--- src/rtl/gnn_pkg.sv ---
// Shared types and defaults for the GNN vertex datapath weight streaming logic.
package gnn_pkg;

  // Strobes sent to the feature bank: start, end and layer change of a stream.
  typedef struct packed {
    logic sos;
    logic eos;
    logic change;
  } weight_bank_ctrl_t;

  typedef enum logic [0:0] {
    ST_IDLE = 1'b0,
    ST_WORK = 1'b1
  } weight_state_t;

  localparam int DEF_LANES      = 4;
  localparam int DEF_FV_SIZE    = 16;
  localparam int DEF_MAX_FV     = 16;
  localparam int DEF_MAX_LAYERS = 2;
  localparam int DEF_BANK_DLY   = 3;

  // Index width that never collapses to zero bits for single-entry dimensions.
  function automatic int idx_w(input int n);
    return (n > 1) ? $clog2(n) : 1;
  endfunction

endpackage

--- src/rtl/weight_stream_ctrl_if.sv ---
// Bus between the reservation station / host side and the weight stream controller.
interface weight_stream_ctrl_if #(
  parameter int LANES      = gnn_pkg::DEF_LANES,
  parameter int FV_SIZE    = gnn_pkg::DEF_FV_SIZE,
  parameter int MAX_FV     = gnn_pkg::DEF_MAX_FV,
  parameter int MAX_LAYERS = gnn_pkg::DEF_MAX_LAYERS
);
  localparam int LW = gnn_pkg::idx_w(MAX_LAYERS);
  localparam int FW = gnn_pkg::idx_w(MAX_FV);
  localparam int CW = $clog2(MAX_FV) + 1;

  // Buffer write port
  logic                     wr_en;
  logic [LW-1:0]            wr_layer;
  logic [FW-1:0]            wr_idx;
  logic [FV_SIZE-1:0]       wr_data;
  // Stream request and configuration
  logic [LW-1:0]            num_layer;
  logic [CW-1:0]            num_fv;
  logic                     fire;
  logic                     stall;
  // Weight stream towards the vertex PEs
  logic [LANES*FV_SIZE-1:0] weight_data;
  logic [LANES-1:0]         weight_valid;
  logic [CW-1:0]            cur_fv_num;
  logic [LW-1:0]            cur_layer;
  // Feature bank strobes and status
  logic                     bank_sos;
  logic                     bank_change;
  logic                     bank_eos;
  logic                     rs_idle;

  modport master (
    output wr_en, wr_layer, wr_idx, wr_data, num_layer, num_fv, fire, stall,
    input  weight_data, weight_valid, cur_fv_num, cur_layer,
    input  bank_sos, bank_change, bank_eos, rs_idle
  );

  modport slave (
    input  wr_en, wr_layer, wr_idx, wr_data, num_layer, num_fv, fire, stall,
    output weight_data, weight_valid, cur_fv_num, cur_layer,
    output bank_sos, bank_change, bank_eos, rs_idle
  );

endinterface

--- src/rtl/sig_delay_pipe.sv ---
// Fixed-latency shift register for the feature bank strobes.
module sig_delay_pipe #(
  parameter int WIDTH = 3,
  parameter int DEPTH = 3
) (
  input  logic             clk,
  input  logic             reset,
  input  logic [WIDTH-1:0] d_i,
  output logic [WIDTH-1:0] q_o
);

  logic [WIDTH-1:0] pipe_q [DEPTH];

  // Shift strobes one stage per cycle; reset flushes anything in flight.
  always_ff @(posedge clk) begin
    if (reset) begin
      for (int i = 0; i < DEPTH; i++) pipe_q[i] <= '0;
    end else begin
      pipe_q[0] <= d_i;
      for (int i = 1; i < DEPTH; i++) pipe_q[i] <= pipe_q[i-1];
    end
  end

  assign q_o = pipe_q[DEPTH-1];

endmodule

--- src/rtl/weight_stream_ctrl.sv ---
// Streams LANES weights per cycle from a loadable buffer over all chunks of
// all layers, with delayed start/change/end strobes for the feature bank.
module weight_stream_ctrl
  import gnn_pkg::*;
#(
  parameter int LANES      = DEF_LANES,
  parameter int FV_SIZE    = DEF_FV_SIZE,
  parameter int MAX_FV     = DEF_MAX_FV,
  parameter int MAX_LAYERS = DEF_MAX_LAYERS,
  parameter int BANK_DLY   = DEF_BANK_DLY
) (
  input  logic clk,
  input  logic reset,
  weight_stream_ctrl_if.slave bus
);

  localparam int LW = idx_w(MAX_LAYERS);
  localparam int FW = idx_w(MAX_FV);
  localparam int CW = $clog2(MAX_FV) + 1;
  localparam int BW = $bits(weight_bank_ctrl_t);

  weight_state_t            state_q, state_d;
  logic [CW-1:0]            fv_q, fv_d, num_fv_q, num_fv_d;
  logic [LW-1:0]            layer_q, layer_d, num_layer_q, num_layer_d;
  logic [FV_SIZE-1:0]       wbuf_q [MAX_LAYERS][MAX_FV];
  logic [LANES*FV_SIZE-1:0] lane_data, wdata_q;
  logic [LANES-1:0]         lane_vld, wvalid_q;
  logic [CW-1:0]            cur_fv_q;
  logic [LW-1:0]            cur_layer_q;
  logic                     rs_idle_q;
  logic                     accept, emit, last_chunk, last_layer;
  logic [CW-1:0]            fire_fv;
  logic [LW-1:0]            fire_layer;
  weight_bank_ctrl_t        strobe_gen, strobe_out;
  logic [BW-1:0]            strobe_out_vec;

  // Oversized lengths saturate so the fv counter can never run past the buffer.
  assign fire_fv = (bus.num_fv > CW'(MAX_FV)) ? CW'(MAX_FV) : bus.num_fv;

  generate
    if ((2**LW) > MAX_LAYERS) begin : g_layer_clamp
      assign fire_layer = (bus.num_layer > LW'(MAX_LAYERS-1)) ? LW'(MAX_LAYERS-1) : bus.num_layer;
    end else begin : g_layer_pass
      assign fire_layer = bus.num_layer;
    end
  endgenerate

  assign last_chunk = ({1'b0, fv_q} + (CW+1)'(LANES)) >= {1'b0, num_fv_q};
  assign last_layer = (layer_q == num_layer_q);

  // Lane read muxes: lanes past the end of the feature vector read as zero.
  generate
    for (genvar g = 0; g < LANES; g++) begin : g_lane
      logic [CW:0] idx;
      assign idx         = {1'b0, fv_q} + (CW+1)'(g);
      assign lane_vld[g] = idx < {1'b0, num_fv_q};
      assign lane_data[g*FV_SIZE +: FV_SIZE] = lane_vld[g] ? wbuf_q[layer_q][idx[FW-1:0]] : '0;
    end
  endgenerate

  // State register.
  always_ff @(posedge clk) begin
    if (reset) state_q <= ST_IDLE;
    else       state_q <= state_d;
  end

  // Next state: leave IDLE on a non-empty fire, return after the final chunk.
  always_comb begin
    state_d = state_q;
    case (state_q)
      ST_IDLE: if (bus.fire && (bus.num_fv != '0)) state_d = ST_WORK;
      ST_WORK: if (!bus.stall && last_chunk && last_layer) state_d = ST_IDLE;
      default: state_d = ST_IDLE;
    endcase
  end

  // FSM outputs: fire acceptance, chunk emission and strobe generation.
  always_comb begin
    accept     = 1'b0;
    emit       = 1'b0;
    strobe_gen = '0;
    case (state_q)
      ST_IDLE: begin
        if (bus.fire && (bus.num_fv != '0)) begin
          accept         = 1'b1;
          strobe_gen.sos = 1'b1;
        end
      end
      ST_WORK: begin
        if (!bus.stall) begin
          emit = 1'b1;
          if (last_chunk) begin
            strobe_gen.change = 1'b1;
            strobe_gen.eos    = last_layer;
          end
        end
      end
      default: ;
    endcase
  end

  // Counter and latched-configuration next-state logic.
  always_comb begin
    fv_d        = fv_q;
    layer_d     = layer_q;
    num_fv_d    = num_fv_q;
    num_layer_d = num_layer_q;
    if (accept) begin
      fv_d        = '0;
      layer_d     = '0;
      num_fv_d    = fire_fv;
      num_layer_d = fire_layer;
    end else if (emit) begin
      if (last_chunk) begin
        fv_d    = '0;
        layer_d = last_layer ? '0 : layer_q + 1'b1;
      end else begin
        fv_d = fv_q + CW'(LANES);
      end
    end
  end

  // Counter and configuration registers.
  always_ff @(posedge clk) begin
    if (reset) begin
      fv_q        <= '0;
      layer_q     <= '0;
      num_fv_q    <= '0;
      num_layer_q <= '0;
    end else begin
      fv_q        <= fv_d;
      layer_q     <= layer_d;
      num_fv_q    <= num_fv_d;
      num_layer_q <= num_layer_d;
    end
  end

  // Weight buffer write port; frozen while a stream is running, never reset.
  always_ff @(posedge clk) begin
    if ((state_q == ST_IDLE) && bus.wr_en) begin
      for (int l = 0; l < MAX_LAYERS; l++) begin
        for (int e = 0; e < MAX_FV; e++) begin
          if ((bus.wr_layer == LW'(l)) && (bus.wr_idx == FW'(e))) wbuf_q[l][e] <= bus.wr_data;
        end
      end
    end
  end

  // Output registers: one-cycle latency, zeroed whenever no chunk is emitted.
  always_ff @(posedge clk) begin
    if (reset) begin
      wdata_q     <= '0;
      wvalid_q    <= '0;
      cur_fv_q    <= '0;
      cur_layer_q <= '0;
      rs_idle_q   <= 1'b0;
    end else begin
      rs_idle_q <= (state_q == ST_IDLE) && !accept;
      if (emit) begin
        wdata_q     <= lane_data;
        wvalid_q    <= lane_vld;
        cur_fv_q    <= fv_q;
        cur_layer_q <= layer_q;
      end else begin
        wdata_q     <= '0;
        wvalid_q    <= '0;
        cur_fv_q    <= '0;
        cur_layer_q <= '0;
      end
    end
  end

  sig_delay_pipe #(
    .WIDTH (BW),
    .DEPTH (BANK_DLY)
  ) u_bank_dly (
    .clk   (clk),
    .reset (reset),
    .d_i   (strobe_gen),
    .q_o   (strobe_out_vec)
  );

  assign strobe_out       = weight_bank_ctrl_t'(strobe_out_vec);
  assign bus.weight_data  = wdata_q;
  assign bus.weight_valid = wvalid_q;
  assign bus.cur_fv_num   = cur_fv_q;
  assign bus.cur_layer    = cur_layer_q;
  assign bus.bank_sos     = strobe_out.sos;
  assign bus.bank_change  = strobe_out.change;
  assign bus.bank_eos     = strobe_out.eos;
  assign bus.rs_idle      = rs_idle_q;

endmodule

--- src/flat_wrapper.sv ---
// flat-port wrapper written by rule: the top's interface ports become plain ports
module weight_stream_ctrl_flat import gnn_pkg::*;
#(
  parameter int LANES      = DEF_LANES,
  parameter int FV_SIZE    = DEF_FV_SIZE,
  parameter int MAX_FV     = DEF_MAX_FV,
  parameter int MAX_LAYERS = DEF_MAX_LAYERS,
  parameter int BANK_DLY   = DEF_BANK_DLY
)
  (clk, reset, bus_wr_en, bus_wr_layer, bus_wr_idx, bus_wr_data, bus_num_layer, bus_num_fv, bus_fire, bus_stall, bus_weight_data, bus_weight_valid, bus_cur_fv_num, bus_cur_layer, bus_bank_sos, bus_bank_change, bus_bank_eos, bus_rs_idle);
  weight_stream_ctrl_if #(.LANES(LANES), .FV_SIZE(FV_SIZE), .MAX_FV(MAX_FV), .MAX_LAYERS(MAX_LAYERS)) bus_i ();
  input  logic clk;
  input  logic reset;
  input wire logic [$bits(bus_i.wr_en)-1:0] bus_wr_en;
  input wire logic [$bits(bus_i.wr_layer)-1:0] bus_wr_layer;
  input wire logic [$bits(bus_i.wr_idx)-1:0] bus_wr_idx;
  input wire logic [$bits(bus_i.wr_data)-1:0] bus_wr_data;
  input wire logic [$bits(bus_i.num_layer)-1:0] bus_num_layer;
  input wire logic [$bits(bus_i.num_fv)-1:0] bus_num_fv;
  input wire logic [$bits(bus_i.fire)-1:0] bus_fire;
  input wire logic [$bits(bus_i.stall)-1:0] bus_stall;
  output wire logic [$bits(bus_i.weight_data)-1:0] bus_weight_data;
  output wire logic [$bits(bus_i.weight_valid)-1:0] bus_weight_valid;
  output wire logic [$bits(bus_i.cur_fv_num)-1:0] bus_cur_fv_num;
  output wire logic [$bits(bus_i.cur_layer)-1:0] bus_cur_layer;
  output wire logic [$bits(bus_i.bank_sos)-1:0] bus_bank_sos;
  output wire logic [$bits(bus_i.bank_change)-1:0] bus_bank_change;
  output wire logic [$bits(bus_i.bank_eos)-1:0] bus_bank_eos;
  output wire logic [$bits(bus_i.rs_idle)-1:0] bus_rs_idle;
  assign bus_i.wr_en = bus_wr_en;
  assign bus_i.wr_layer = bus_wr_layer;
  assign bus_i.wr_idx = bus_wr_idx;
  assign bus_i.wr_data = bus_wr_data;
  assign bus_i.num_layer = bus_num_layer;
  assign bus_i.num_fv = bus_num_fv;
  assign bus_i.fire = bus_fire;
  assign bus_i.stall = bus_stall;
  assign bus_weight_data = bus_i.weight_data;
  assign bus_weight_valid = bus_i.weight_valid;
  assign bus_cur_fv_num = bus_i.cur_fv_num;
  assign bus_cur_layer = bus_i.cur_layer;
  assign bus_bank_sos = bus_i.bank_sos;
  assign bus_bank_change = bus_i.bank_change;
  assign bus_bank_eos = bus_i.bank_eos;
  assign bus_rs_idle = bus_i.rs_idle;
  weight_stream_ctrl #(.LANES(LANES), .FV_SIZE(FV_SIZE), .MAX_FV(MAX_FV), .MAX_LAYERS(MAX_LAYERS), .BANK_DLY(BANK_DLY)) u_core (.clk(clk), .reset(reset), .bus(bus_i));
endmodule
--- config.mk ---
export PLATFORM = ihp-sg13g2
export DESIGN_NAME = weight_stream_ctrl_flat
export DESIGN_NICKNAME = d
export VERILOG_FILES = /design/src/rtl/gnn_pkg.sv /design/src/rtl/weight_stream_ctrl_if.sv /design/src/rtl/sig_delay_pipe.sv /design/src/rtl/weight_stream_ctrl.sv /design/src/flat_wrapper.sv
export SDC_FILE = /design/constraint.sdc
export NUM_CORES = 1
export LEC_CHECK = 0
export BUFFER_PORTS_ARGS = -buffer_cell sg13g2_buf_2
export CORE_MARGIN = 20
export CORE_UTILIZATION = 47
export DETAILED_ROUTE_END_ITERATION = 7
export HOLD_SLACK_MARGIN = 0.03
export PLACE_DENSITY = 0.75
export SLEW_MARGIN = 30
export SYNTH_ARGS = -nofsm -noshare
export SYNTH_HDL_FRONTEND = slang
export SYNTH_SLANG_ARGS = --single-unit
--- constraint.sdc ---
create_clock -name clk -period 2 [get_ports clk]
set_clock_uncertainty 0.15 [all_clocks]
set_input_delay 0.3 -clock clk [delete_from_list [all_inputs] [get_ports clk]]
set_output_delay 0.3 -clock clk [all_outputs]
set_load 0.01 [all_outputs]
# == After elaboration in Yosys (flattened, before gate mapping) ==
# Memory sizes are Yosys's and may differ from the RTL's. A register that Yosys moved wholly into a read port is not among the register bits.
# Cells that the tools add are included.
# word_totals
mem_bits_ro,0
latchBits,0
mem_bits_rw,521
reg_bits,88
mem_count,2
# op_classes
order_cmp,10
addsub,6
mul,0
shifts,0
reduce_logical,49
div_mod_pow,0
bitwise,14
eq_ne,16
mux,131
# memory_table
name,words,word_bits,rd,rd_clocked_by_memory_dff,wr,line_no,text
u_core.wbuf_q,2,256,1,1,1,weight_stream_ctrl.sv:25,logic [FV_SIZE-1:0] wbuf_q [MAX_LAYERS][MAX_FV];
u_core.u_bank_dly.pipe_q,3,3,3,0,3,sig_delay_pipe.sv:12,logic [WIDTH-1:0] pipe_q [DEPTH];
# ops
operator,count
binary-select mux 16 bit (select 4 bit),4
2-to-1 mux 256 bit,1
OR reduction 256 bit,1
2-to-1 mux 16 bit,9
2-to-1 mux 1 bit,108
logical AND 1 bit,37
== test 4 bit (second input constant),8
>= comparator 5 bit (second input constant),4
NOT 4 -> 5 bit,4
less-than comparator 6 x 5 -> 1 bit,3
== test 4 x 3 -> 1 bit (second input constant),4
adder 5 x 2 -> 6 bit (second input constant),2
OR reduction 3 bit,4
2-to-1 mux 5 bit,2
2-to-1 mux 3 bit,3
== test 4 x 2 -> 1 bit (second input constant),2
NOT 1 bit,7
adder 5 x 1 -> 6 bit (second input constant),1
adder 5 x 3 -> 6 bit (second input constant),1
>= comparator 6 x 5 -> 1 bit,1
2-to-1 mux 2 bit,3
adder 5 x 3 -> 5 bit (second input constant),1
greater-than comparator 5 bit (second input constant),1
less-than comparator 5 bit,1
10 further kinds,14

# == Logic depth before layout (Yosys ltp) ==
# Gate-level depths: netlist of the first run.
# depth
word_depth,7
mapped_depth,9
depth_no_buf,5

# == Cells and area by module ==
# A second synthesis of the first run with hierarchy kept.
# hier_totals
cells_unflattened,1799
hier_area_um2,49632.9
# by_module_without_submodules
module,cells_per_inst,seq_area_each_um2,area_each_um2,n_inst
weight_stream_ctrl,1777,29246.3,49081.3,1
sig_delay_pipe,22,440.9,551.6,1

# == Worst setup path after synthesis of the first run ==
# Ideal clock, no wire load.
# synth_path
kind,input -> register
startpoint,input port bus_wr_idx[0]
endpoint,memory u_core.wbuf_q[1][10] (netlist name)
cell_stages,8
path_slack_ps,631
t_arrival_ps,1096
cell_sequence,buf_8 -> nor2b_2 -> nand4_1 -> buf_2 -> nor2_1 -> buf_8 -> buf_8 -> mux2_1
# synth_between
elab_chain_cells,7
# synth_lines
item,line_no,text
start: declaration,flat_wrapper.sv:16,input wire logic [$bits(bus_i.wr_idx)-1:0] bus_wr_idx;
"== test 4 bit, or another cell as far along",weight_stream_ctrl.sv:143,if ((bus.wr_layer == LW'(l)) && (bus.wr_idx == FW'(e))) wbuf_q[l][e] <= bus.wr_data;
logical AND 1 bit,weight_stream_ctrl.sv:143,
2-to-1 mux 1 bit,weight_stream_ctrl.sv:143,
2-to-1 mux 1 bit,weight_stream_ctrl.sv:140,if ((state_q == ST_IDLE) && bus.wr_en) begin
2-to-1 mux 1 bit (implied by the code),weight_stream_ctrl.sv:143,
OR reduction 256 bit (no line),-,
2-to-1 mux 1 bit (no line) or 2-to-1 mux 16 bit (tied branches),-,
end: declaration,weight_stream_ctrl.sv:25,
# Parallel ways exist; a longest one is shown, timed or not.

# == Final worst setup path of the first run ==
# layout_path
startpoint,input port bus_num_fv[1]
endpoint,register u_core.num_fv_q[1]
# layout_between
elab_chain_cells,4
# layout_lines
item,line_no,text
start: declaration,flat_wrapper.sv:19,input wire logic [$bits(bus_i.num_fv)-1:0] bus_num_fv;
"parallel branches: the longest is 4 deep, another holds greater-than comparator 5 bit",-,
end signal: assignment,weight_stream_ctrl.sv:133,num_fv_q <= num_fv_d;
end: declaration,weight_stream_ctrl.sv:23,"logic [CW-1:0] fv_q, fv_d, num_fv_q, num_fv_d;"
# Several ways; the timed one is not identified.
# A chain may end at the register's enable or synchronous reset.

==> Implementation_results.wiki, run 1 <==
{| class="wikitable"
! Metric !! Value
|-
| Maximum number of pins on one net before global-route repair || 17
|-
| Cell taking the most area after synthesis || sg13g2_dfrbpq_1
|-
| H-tree depth reported by CTS || 4
|-
| Setup violation total in the final timing report || 0
|-
| Ant diodes || 0
|-
| Number of global-route vias before repair || 16900
|-
| Post-cts sizing count || 0
|-
| Register-to-register setup slack || 0.25 ns
|-
| Maximum net fanout on the critical path || 7
|-
| Clock transition at the registers of the reported paths || 0.02 ns
|-
| Post-CTS setup buffers || 0
|-
| Endpoint of the lowest-slack register-to-register path || u_core.bus.weight_data[52]$_SDFF_PP0_
|-
| Post-synth top area share || 59.4%
|-
| Class of the most critical setup path || primary input to register
|-
| Clock sinks || 606
|-
| Global placement routability congestion || 0.480
|-
| Floorplan row count || 85
|-
| Cell area after synthesis || 50000 sq um
|-
| Unrepaired setup endpoints after global routing || false
|-
| Pwr dens || 546 nW/um^2
|-
| Type of element capturing the critical path || register
|-
| Flop pwr share || 60.6%
|-
| Simple-gate share of the synthesized area || 3.85%
|-
| DR iter-0 viols || 652
|-
| Total of fill cells in the finished design || 5115
|-
| Cell count of the worst reg-to-reg path || 5
|-
| Required @ worst endpoint || 2.06 ns
|-
| Cells traversed along the worst timing path || dlygate4sd3_1, buf_2, or4_1, o21ai_1, nor2_2, nand3b_1, dlygate4sd3_1, a21oi_1
|-
| Part of the total power dissipated in combinational logic || 6.6%
|-
| Well-Tap Cells || 0
|-
| Max-fanout violation count || 1
|-
| Total wire length || 83300 microns
|-
| Data arrival time at the worst-slack endpoint || 1.99 ns
|-
| Area of the core region || 105000 sq um
|-
| Startpoint of the worst hold path || bus_wr_data[2]
|-
| Number of port buffers || 107
|-
| Net count reported at finish || 2674
|-
| Number of pins with negative max-slew slack in the final report || 0
|-
| Number of placed I/O pins || 110
|-
| Setup crit start kind || primary input
|-
| WL per Instance || 31.5 microns
|-
| Total vias in the final route || 15300
|-
| Global-route total usage across every layer || 8.08%
|-
| Worst voltage drop across the vdd grid || 24600 uV
|-
| Layout-stage area growth over the synthesis result || 18.0%
|-
| Fraction of synthesized cell area in xor and xnor cells || 0.145%
|-
| Global-route wire length before repair || 126000 microns
|-
| Total area of multi-input combinational cells || 17300 sq um
|-
| Clock insertion delay at the later pin of the skew report || 0.34 ns
|-
| Critical path's largest stage delay || 0.37 ns
|-
| Final cycle utilization of the critical path || 96.6%
|-
| Violations in the final reports || max-fanout violations
|-
| PnR Total Power || 32.2 mW
|-
| Number of distinct library cells after synthesis || 41
|-
| Hold-critical path depth || 2
|-
| Cts bufs inserted || 93
|-
| Y dimension of the die || 366 microns
|-
| Least-Margin Pin Slew || 0.433 ns
|-
| Hold-fix buffer count after cts || 15
|-
| Compound-gate portion of the synthesized area || 1.61%
|-
| Hpwl dp || 62300 microns
|-
| Max cap viols || 0
|-
| Width of the chip || 366 microns
|-
| Summed negative setup slack over all endpoints || 0 ns
|-
| Maximum clock path buffer count || 3
|-
| Die outline area || 134000 sq um
|-
| Initial antenna violation count || 0
|-
| Standby leakage power || 3280 nW
|-
| Outcome || complete, but fails checks
|-
| Remaining DRCs || 0
|-
| Post-Synthesis Mean Instance Area || 28.0 sq um
|-
| ANT nets after route || 0
|-
| Top cell by count, worst path || sg13g2_dlygate4sd3_1
|-
| Root Buffer || sg13g2_buf_16
|-
| Synth top area cells || sg13g2_dfrbpq_1 (59%), sg13g2_mux2_1 (19%), sg13g2_mux4_1 (9.8%), sg13g2_buf_8 (2.2%), sg13g2_nand2_1 (1.8%)
|-
| Via density per instance || 5.77
|-
| First-pass iteration count of the detailed router || 4
|-
| Number of synthesis warnings || 2
|-
| Clock share of power || 32.8%
|-
| Reg-to-reg critical path startpoint || u_core.state_q$_SDFF_PP0_
|-
| Commonest cells in the netlist || sg13g2_dfrbpq_1 (606), sg13g2_mux2_1 (531), sg13g2_mux4_1 (128)
|-
| Relative max-transition margin || 82.7%
|-
| Fin crit period || 1.93 ns
|-
| Largest family of logic cells by synthesized area || multiplexers
|-
| Cell count after synthesis || 1784
|-
| Path category of the worst min-delay check || primary input to register
|-
| Initial standard-cell utilization of the core || 47.7%
|-
| Internal cell power || 27.3 mW
|-
| Main synth FF type || sg13g2_dfrbpq_1
|-
| Reported net switching power || 4.93 mW
|-
| Most repeated cell in the gate-level netlist after synthesis || sg13g2_dfrbpq_1
|-
| Endpoint with the worst hold slack || u_core.wbuf_q[1][18]$_DFFE_PP_
|-
| Fraction of final layout cells sized beyond drive strength 1 || 11.4%
|-
| Multiplexer share of the synthesized area || 29.0%
|-
| Cell with the largest stage delay on the worst path || sg13g2_dlygate4sd3_1
|-
| Register Area || 29700 sq um
|-
| Number of register bits inferred by synthesis || 606
|-
| Number of hold-slack violations in the final timing report || 0
|-
| Max Clk Rate || 518 MHz
|-
| CTS tree || done
|-
| Global route total overflow || 0
|-
| Switching share of total power || 15.3%
|-
| Register area share after synthesis || 59.4%
|}
## layer usage
layer	up-vias	global-route usage [%]	routed length (microns)
Metal1	8099	-	-
Metal2	7022	19.1	44600
Metal3	127	13.6	37900
Metal4	2	0.0946	872
Metal5	-	0	5
## worst max path at each step
| stage | start | end | slack [ns] | depth (start not counted) |
|---|---|---|---|---|
| global placement | bus_wr_idx[0] | u_core.wbuf_q[1][72]$_DFFE_PP_ | 0.19 | 6 |
| finish | bus_num_fv[1] | u_core.num_fv_q[1]$_SDFFE_PP0P_ | 0.07 | 8 |
| detailed placement | bus_wr_idx[0] | u_core.wbuf_q[1][74]$_DFFE_PP_ | 0.19 | 6 |
| floorplan | bus_wr_idx[0] | u_core.wbuf_q[1][10]$_DFFE_PP_ | 0.63 | 8 |
| global route | bus_num_fv[1] | u_core.num_fv_q[1]$_SDFFE_PP0P_ | 0.02 | 8 |
| CTS | bus_num_fv[1] | u_core.num_fv_q[1]$_SDFFE_PP0P_ | 0.17 | 8 |
## critical path: cells and delay by family
kind                   cells  cell delay, ns
buffers and inverters      3            0.83
and+or+nand+nor            3            0.47
AOI/OAI and AO/OA          2            0.39
## power by group through the flow
stage / Sequential [mW] / Clock [mW] / Combinational, mW
floorplan: 19.4 / 0 / 1.78
finish: 19.5 / 10.6 / 2.11
global placement: 19.6 / 0 / 2.00
CTS: 19.5 / 10.7 / 2.11
detailed placement: 19.7 / 0 / 2.06
global route: 19.7 / 11.1 / 2.31
## area by class of cell
type	count	share of cell area, %
clock buffer	97	7.46
timing repair buffer	356	5.26
multi-input combinational	964	29.3
inverter	13	0.135
tie	608	7.48
clock inverter	1	0.0123
sequential	606	50.3
## placed cells by master, fill, tap and decap left out, types with 4 or more instances in the layout
master,count
sg13g2_a21oi_1,37
sg13g2_a21oi_2,18
sg13g2_and2_1,16
sg13g2_buf_1,183
sg13g2_buf_16,97
sg13g2_buf_2,147
sg13g2_buf_4,7
sg13g2_buf_8,4
sg13g2_dfrbpq_1,606
sg13g2_dlygate4sd3_1,15
sg13g2_inv_1,10
sg13g2_mux2_1,531
sg13g2_mux4_1,128
sg13g2_nand2_1,122
sg13g2_nand2b_1,9
sg13g2_nand3_1,6
sg13g2_nand4_1,5
sg13g2_nor2_1,16
sg13g2_nor2_2,12
sg13g2_nor2b_1,14
sg13g2_nor2b_2,4
sg13g2_o21ai_1,14
sg13g2_tiehi,606
## state kept, by name (all words and copies together) (netlist names), named ones only
register / flops
u_core.num_layer_q: 1
u_core.bus.cur_fv_num: 3
u_core.bus.weight_data: 64
u_core.bus.weight_valid: 4
u_core.num_fv_q: 5
u_core.fv_q: 3
u_core.bus.rs_idle: 1
u_core.wbuf_q: 512
u_core.u_bank_dly.pipe_q: 9
u_core.state_q: 1
u_core.bus.cur_layer: 1
u_core.layer_q: 1
## per-stage QoR
| stage | cell area [sq um] | hold WS [ns] | util, % | worst slack (ns) | std cells |
|---|---|---|---|---|---|
| CTS | 59000 | 0.0329 | 56.3 | 0.169 | 2645 |
| global route | 59000 | 0.0462 | 56.3 | 0.0177 | 2645 |
| detailed placement | 54400 | 0.0978 | 51.9 | 0.193 | 2532 |
| floorplan | 54400 | 0.0964 | - | 0.631 | 2390 |
| finish | 59000 | 0.0777 | 56.3 | 0.0680 | 2645 |
| global placement | 54400 | 0.0982 | 51.9 | 0.191 | 2532 |
## logic make-up after synthesis
logic type,Yosys count
XOR/XNOR,5
AO/OA/AOI/OAI,75
flip-flops,606
other,2
AND/OR/NAND/NOR,225
buffers and inverters,212
multiplexers,659
Note: power is estimated with default switching activity, not from simulation.
==> inputs of run 2 (changes only) <==
--- a/config.mk
+++ b/config.mk
@@ -8,9 +8,10 @@
 export BUFFER_PORTS_ARGS = -buffer_cell sg13g2_buf_2
 export CORE_MARGIN = 20
 export CORE_UTILIZATION = 47
+export CTS_BUF_LIST = sg13g2_buf_8
 export DETAILED_ROUTE_END_ITERATION = 7
 export HOLD_SLACK_MARGIN = 0.03
-export PLACE_DENSITY = 0.75
+export PLACE_DENSITY = 0.78
 export SLEW_MARGIN = 30
 export SYNTH_ARGS = -nofsm -noshare
 export SYNTH_HDL_FRONTEND = slang
==> run 2 against run 1 <==
Compared with the run above: the flow still finishes with violations (max-fanout violations); routed wire length up 0.13%; worst hold slack worse by 0.019 ns; flip-flop and latch count stayed put; cell area down 3.1%; critical path type unchanged; register-to-register slack about the same; critical endpoint is now u_core.num_fv_q[3]$_SDFFE_PP0P_; core utilization shrank 1.8 points; fmax up 4.0%; clock power down 39%; sequential power is essentially flat; first-iteration DRC count up 2.6%; largest cell class unchanged; worst setup slack gained 0.074 ns.
==> Implementation_results.wiki, run 2 (synthesis gave the netlist of run 1 again) <==
{| class="wikitable"
! Metric !! Value
|-
| Global-route total usage across every layer || 8.10% (was 8.08%)
|-
| Least-Margin Pin Slew || 0.376 ns (was 0.433 ns)
|-
| Standby leakage power || 3350 nW (was 3280 nW)
|-
| H-tree depth reported by CTS || 4 (unchanged)
|-
| Hold-critical path depth || 2 (unchanged)
|-
| Final core occ || 54.6% (was 56.3%)
|-
| Unrepaired setup endpoints after global routing || false (unchanged)
|-
| Total area of multi-input combinational cells || 17300 sq um (unchanged)
|-
| Clock sinks || 606 (unchanged)
|-
| Global placement routability congestion || 0.478 (was 0.480)
|-
| Post-cts sizing count || 0 (unchanged)
|-
| Required @ worst endpoint || 2.12 ns (was 2.06 ns)
|-
| Register Area || 29700 sq um (unchanged)
|-
| Floorplan row count || 85 (unchanged)
|-
| PnR Total Power || 28.1 mW (was 32.2 mW)
|-
| Post-route worst setup slack || 0.142 ns (was 0.0680 ns)
|-
| First-pass iteration count of the detailed router || 7 (was 4)
|-
| Highest routed metal layer || Metal4 (was Metal5)
|-
| Max FFs per register || 512 (unchanged)
|-
| Well-Tap Cells || 0 (unchanged)
|-
| Type of element capturing the critical path || register (unchanged)
|-
| Via density per instance || 5.75 (was 5.77)
|-
| Width of the chip || 366 microns (unchanged)
|-
| Path category of the worst min-delay check || primary input to register (unchanged)
|-
| Final cycle utilization of the critical path || 92.9% (was 96.6%)
|-
| Hpwl dp || 63600 microns (was 62300 microns)
|-
| Total routed wire length on the Metal2 layer || 44600 microns (about the same)
|-
| Pwr dens || 492 nW/um^2 (was 546 nW/um^2)
|-
| Violations in the final reports || max-fanout violations (unchanged)
|-
| Max cap viols || 0 (unchanged)
|-
| Global-route wire length before repair || 126000 microns (about the same)
|-
| Clock transition at the registers of the reported paths || 0.03 ns (was 0.02 ns)
|-
| Layout-stage area growth over the synthesis result || 14.3% (was 18.0%)
|-
| Root Buffer || sg13g2_buf_8 (was sg13g2_buf_16)
|-
| Y dimension of the die || 366 microns (unchanged)
|-
| Global route total overflow || 0 (unchanged)
|-
| Cts bufs inserted || 93 (unchanged)
|-
| Summed negative setup slack over all endpoints || 0 ns (unchanged)
|-
| Initial standard-cell utilization of the core || 47.7% (unchanged)
|-
| Area of the core region || 105000 sq um (unchanged)
|-
| Number of pins with negative max-slew slack in the final report || 0 (unchanged)
|-
| Max Clk Rate || 538 MHz (was 518 MHz)
|-
| Fraction of final layout cells sized beyond drive strength 1 || 11.4% (about the same)
|-
| Layout Cell Area excl Fill || 57200 sq um (was 59000 sq um)
|-
| Worst voltage drop across the vdd grid || 5870 uV (was 24600 uV)
|-
| Register name with the most flops || u_core.wbuf_q (unchanged)
|-
| WL per Instance || 31.4 microns (was 31.5 microns)
|-
| Clock insertion delay at the later pin of the skew report || 0.38 ns (was 0.34 ns)
|-
| Setup violation total in the final timing report || 0 (unchanged)
|-
| Remaining DRCs || 0 (unchanged)
|-
| Cells after DPL || 2534 (was 2532)
|-
| Setup crit start kind || primary input (unchanged)
|-
| Initial antenna violation count || 0 (unchanged)
|-
| Tightest hold margin || 0.0583 ns (was 0.0777 ns)
|-
| Metal3 routed wirelength || 37800 microns (was 37900 microns)
|-
| Total of fill cells in the finished design || 5190 (was 5115)
|-
| Number of hold-slack violations in the final timing report || 0 (unchanged)
|-
| Maximum number of pins on one net before global-route repair || 17 (unchanged)
|-
| Hold-fix buffer count after cts || 24 (was 15)
|-
| Outcome || complete, but fails checks (unchanged)
|-
| Net count reported at finish || 2685 (was 2674)
|-
| CTS tree || done (unchanged)
|-
| Class of the most critical setup path || primary input to register (unchanged)
|-
| Post-CTS setup buffers || 0 (unchanged)
|-
| Relative max-transition margin || 85.0% (was 82.7%)
|-
| Total wire length || 83400 microns (was 83300 microns)
|-
| Count of non-filler cells in the finished layout || 2657 (was 2645)
|-
| Max-fanout violation count || 1 (unchanged)
|-
| Maximum clock path buffer count || 3 (unchanged)
|-
| Data arrival time at the worst-slack endpoint || 1.97 ns (was 1.99 ns)
|-
| DR iter-0 viols || 669 (was 652)
|-
| Die outline area || 134000 sq um (unchanged)
|-
| Total vias in the final route || 15300 (about the same)
|-
| Top library cells by usage in the layout, fill and taps aside || sg13g2_dfrbpq_1 (606), sg13g2_tiehi (606), sg13g2_mux2_1 (531) (unchanged)
|-
| Maximum net fanout on the critical path || 6 (was 7)
|-
| ANT nets after route || 0 (unchanged)
|-
| Number of placed I/O pins || 110 (unchanged)
|-
| Metal4 wire length || 1020 microns (was 872 microns)
|-
| Number of port buffers || 107 (unchanged)
|-
| Ant diodes || 0 (unchanged)
|-
| Number of global-route vias before repair || 16800 (was 16900)
|-
| Fin crit period || 1.86 ns (was 1.93 ns)
|-
| Placed cell areas || 54500 sq um (was 54400 sq um)
|-
| Cell count of the worst reg-to-reg path || 7 (was 5)
|-
| Setup Slack @ Placement || 0.233 ns (was 0.193 ns)
|}
[run 2: cell count changes in the layout (fill, tap and decap cells not counted)]
cell / previous run / this run
sg13g2_buf_16: 97 / 0
sg13g2_buf_2: 147 / 141
sg13g2_buf_4: 7 / 8
sg13g2_buf_8: 4 / 108
sg13g2_dlygate4sd3_1: 15 / 24
sg13g2_inv_1: 10 / 12
sg13g2_inv_2: 3 / 2
[run 2: worst paths after layout]
| path | start | to | slack (ns) |
|---|---|---|---|
| max reg2reg | u_core.fv_q[2]$_SDFFE_PP0P_ | u_core.bus.weight_data[33]$_SDFF_PP0_ | 0.26 |
| max | bus_num_fv[1] | u_core.num_fv_q[3]$_SDFFE_PP0P_ | 0.14 |
| min | bus_wr_data[7] | u_core.wbuf_q[1][71]$_DFFE_PP_ | 0.06 |
| min reg2reg | u_core.u_bank_dly.pipe_q[0][0]$_SDFF_PP0_ | u_core.u_bank_dly.pipe_q[0][3]$_SDFF_PP0_ | 0.11 |
[run 2: power by group]
group | internal (mW) | switching, mW
Clock | 3.57 | 2.93
Sequential | 18.9 | 0.657
Combinational | 1.36 | 0.761
Total | 23.8 | 4.34
[run 2: metal layers]
metal	up-vias	GRT usage, %
Metal2	7011	19.2
Metal5	-	0
Metal4	0	0.126
Metal3	153	13.6
Metal1	8125	-
[run 2: area by class of cell]
cell class | instances | share of cell area [%]
sequential | 606 | 51.9
multi-input combinational | 964 | 30.3
tie | 608 | 7.72
timing repair buffer | 367 | 5.90
clock buffer | 97 | 4.00
inverter | 13 | 0.140
clock inverter | 2 | 0.0190
[run 2: worst max-delay path, stage by stage]
cell                  delay, ns
sg13g2_dlygate4sd3_1       0.36
sg13g2_buf_2               0.08
sg13g2_or4_1               0.20
sg13g2_o21ai_1             0.30
sg13g2_nor2_2              0.16
sg13g2_mux2_1              0.16
sg13g2_nor2_1              0.03
sg13g2_dlygate4sd3_1       0.37
==> inputs of run 3 (changes only) <==
--- a/config.mk
+++ b/config.mk
@@ -11,7 +11,7 @@
 export CTS_BUF_LIST = sg13g2_buf_8
 export DETAILED_ROUTE_END_ITERATION = 7
 export HOLD_SLACK_MARGIN = 0.03
-export PLACE_DENSITY = 0.78
+export PLACE_DENSITY = 0.65
 export SLEW_MARGIN = 30
 export SYNTH_ARGS = -nofsm -noshare
 export SYNTH_HDL_FRONTEND = slang
==> run 3 against run 2 <==
Compared with the run above: the run still ends with max-fanout violations unresolved; via count decreased by 0.63%; sequential power about the same; cell area hardly changed; global-route usage barely moved; clock-buffer cell count stayed put; final cell count increased by 0.26%; total power about the same; critical endpoint is now u_core.num_fv_q[2]$_SDFFE_PP0P_.
==> Implementation_results.wiki, run 3 (synthesis gave the netlist of run 1 again) <==
{| class="wikitable"
! Metric !! Value
|-
| Setup Slack @ Placement || 0.147 ns (was 0.233 ns)
|-
| Standby leakage power || 3330 nW (was 3350 nW)
|-
| Maximum net fanout on the critical path || 7 (was 6)
|-
| Required @ worst endpoint || 2.11 ns (was 2.12 ns)
|-
| Maximum number of pins on one net before global-route repair || 17 (unchanged)
|-
| Via density per instance || 5.70 (was 5.75)
|-
| Cts bufs inserted || 93 (unchanged)
|-
| Switching share of total power || 15.5% (was 15.4%)
|-
| PnR Total Power || 28.1 mW (about the same)
|-
| Floorplan row count || 85 (unchanged)
|-
| Internal cell power || 23.8 mW (about the same)
|-
| Final cycle utilization of the critical path || 92.7% (was 92.9%)
|-
| Max Clk Rate || 540 MHz (was 538 MHz)
|-
| Remaining DRCs || 0 (unchanged)
|-
| Global placement routability congestion || 0.478 (about the same)
|-
| Total of fill cells in the finished design || 5296 (was 5190)
|-
| Fraction of final layout cells sized beyond drive strength 1 || 11.4% (about the same)
|-
| Width of the chip || 366 microns (unchanged)
|-
| Max-fanout violation count || 1 (unchanged)
|-
| H-tree depth reported by CTS || 4 (unchanged)
|-
| Hpwl dp || 62600 microns (was 63600 microns)
|-
| Layout-stage area growth over the synthesis result || 14.4% (was 14.3%)
|-
| CTS tree || done (unchanged)
|-
| Global route total overflow || 0 (unchanged)
|-
| Max cap viols || 0 (unchanged)
|-
| ANT nets after route || 0 (unchanged)
|-
| Metal4 wire length || 562 microns (was 1020 microns)
|-
| Unrepaired setup endpoints after global routing || false (unchanged)
|-
| DR iter-0 viols || 524 (was 669)
|-
| Post-CTS setup buffers || 0 (unchanged)
|-
| Post-route worst setup slack || 0.147 ns (was 0.142 ns)
|-
| First-pass iteration count of the detailed router || 4 (was 7)
|-
| Initial standard-cell utilization of the core || 47.7% (unchanged)
|-
| Reported net switching power || 4.36 mW (was 4.34 mW)
|-
| WL per Instance || 31.2 microns (was 31.4 microns)
|-
| Die outline area || 134000 sq um (unchanged)
|-
| Global-route total usage across every layer || 8.10% (about the same)
|-
| Setup violation total in the final timing report || 0 (unchanged)
|-
| Violations in the final reports || max-fanout violations (unchanged)
|-
| Number of hold-slack violations in the final timing report || 0 (unchanged)
|-
| Number of port buffers || 107 (unchanged)
|-
| Flop pwr share || 69.2% (was 69.3%)
|-
| Path category of the worst min-delay check || primary input to register (unchanged)
|-
| Global-route wire length before repair || 126000 microns (about the same)
|-
| Total vias in the final route || 15200 (was 15300)
|-
| Worst voltage drop across the vdd grid || 7320 uV (was 5870 uV)
|-
| Root Buffer || sg13g2_buf_8 (unchanged)
|-
| Summed negative setup slack over all endpoints || 0 ns (unchanged)
|-
| Type of element capturing the critical path || register (unchanged)
|-
| Class of the most critical setup path || primary input to register (unchanged)
|-
| Total routed wire length on the Metal2 layer || 43600 microns (was 44600 microns)
|-
| Clock transition at the registers of the reported paths || 0.04 ns (was 0.03 ns)
|-
| Max FFs per register || 512 (unchanged)
|-
| Number of global-route vias before repair || 16900 (was 16800)
|-
| Fin crit period || 1.85 ns (was 1.86 ns)
|-
| Y dimension of the die || 366 microns (unchanged)
|-
| Clock sinks || 606 (unchanged)
|-
| Clock insertion delay at the later pin of the skew report || 0.39 ns (was 0.38 ns)
|-
| Relative max-transition margin || 80.0% (was 85.0%)
|-
| Pwr dens || 492 nW/um^2 (about the same)
|-
| Well-Tap Cells || 0 (unchanged)
|-
| Net count reported at finish || 2692 (was 2685)
|-
| Maximum clock path buffer count || 3 (unchanged)
|-
| Metal3 routed wirelength || 39000 microns (was 37800 microns)
|-
| Top library cells by usage in the layout, fill and taps aside || sg13g2_dfrbpq_1 (606), sg13g2_tiehi (606), sg13g2_mux2_1 (531) (unchanged)
|-
| Number of placed I/O pins || 110 (unchanged)
|-
| Setup crit start kind || primary input (unchanged)
|-
| Data arrival time at the worst-slack endpoint || 1.96 ns (was 1.97 ns)
|-
| Area of the core region || 105000 sq um (unchanged)
|-
| Number of pins with negative max-slew slack in the final report || 0 (unchanged)
|-
| Clock share of power || 23.3% (was 23.1%)
|-
| Register name with the most flops || u_core.wbuf_q (unchanged)
|-
| Part of the total power dissipated in combinational logic || 7.5% (was 7.6%)
|-
| Total wire length || 83100 microns (was 83400 microns)
|-
| Outcome || complete, but fails checks (unchanged)
|-
| Ant diodes || 0 (unchanged)
|-
| Initial antenna violation count || 1 (was 0)
|-
| Least-Margin Pin Slew || 0.501 ns (was 0.376 ns)
|}
## run 3: final timing paths
| path | startpoint | to | slack (ns) | cells after the start |
|---|---|---|---|---|
| hold reg to reg | u_core.u_bank_dly.pipe_q[0][5]$_SDFF_PP0_ | u_core.u_bank_dly.pipe_q[0][8]$_SDFF_PP0_ | 0.11 | 1 |
| hold / removal | bus_wr_data[5] | u_core.wbuf_q[0][85]$_DFFE_PP_ | 0.06 | 2 |
| setup / recovery | bus_num_fv[1] | u_core.num_fv_q[2]$_SDFFE_PP0P_ | 0.15 | 8 |
| setup reg to reg | u_core.fv_q[4]$_SDFFE_PP0P_ | u_core.bus.weight_data[18]$_SDFF_PP0_ | 0.26 | 6 |
## run 3: metrics by stage
step	cells	hold WS (ns)	util [%]	instance area (sq um)
floorplan	2390	0.0964	-	54400
global placement	2543	0.0975	52.1	54600
detailed placement	2543	0.102	52.1	54600
CTS	2663	0.0310	54.6	57200
global route	2664	0.0304	54.6	57200
finish	2664	0.0623	54.6	57200
## run 3: layout make-up
cell class                 instances  area, sq um  area share, %
sequential                       606        29700           51.9
multi-input combinational        964        17300           30.3
tie                              608         4410           7.71
timing repair buffer             374         3420           5.98
clock buffer                      97         2290           4.00
inverter                          13         79.8          0.140
clock inverter                     2         10.9         0.0190
## run 3: metal layers
metal	global-route usage, %	part of all wire [%]	up-vias
Metal1	-	-	8153
Metal2	18.8	52	6933
Metal3	14.0	47	106
Metal4	0	0.68	0
Metal5	0	0	-
## run 3: worst max-delay path: stages
cell                  delay [ns]
sg13g2_dlygate4sd3_1        0.37
sg13g2_buf_2                0.09
sg13g2_or4_1                0.20
sg13g2_o21ai_1              0.32
sg13g2_nor2_2               0.16
sg13g2_nand3b_1             0.07
sg13g2_dlygate4sd3_1        0.38
sg13g2_a21oi_1              0.07
## run 3: timing repair
action,CTS,global route
hold buffers,21,1
resized for setup,0,0
endpoints found under the hold margin,47,2
## run 3: power groups by stage
| stage | Clock [mW] | Sequential, mW | Combinational (mW) |
|---|---|---|---|
| after floorplan | 0 | 19.4 | 1.78 |
| after global placement | 0 | 19.6 | 2.00 |
| after detailed placement | 0 | 19.7 | 2.05 |
| after CTS | 6.65 | 19.5 | 2.10 |
| after global routing | 7.09 | 19.6 | 2.30 |
| final | 6.56 | 19.5 | 2.10 |
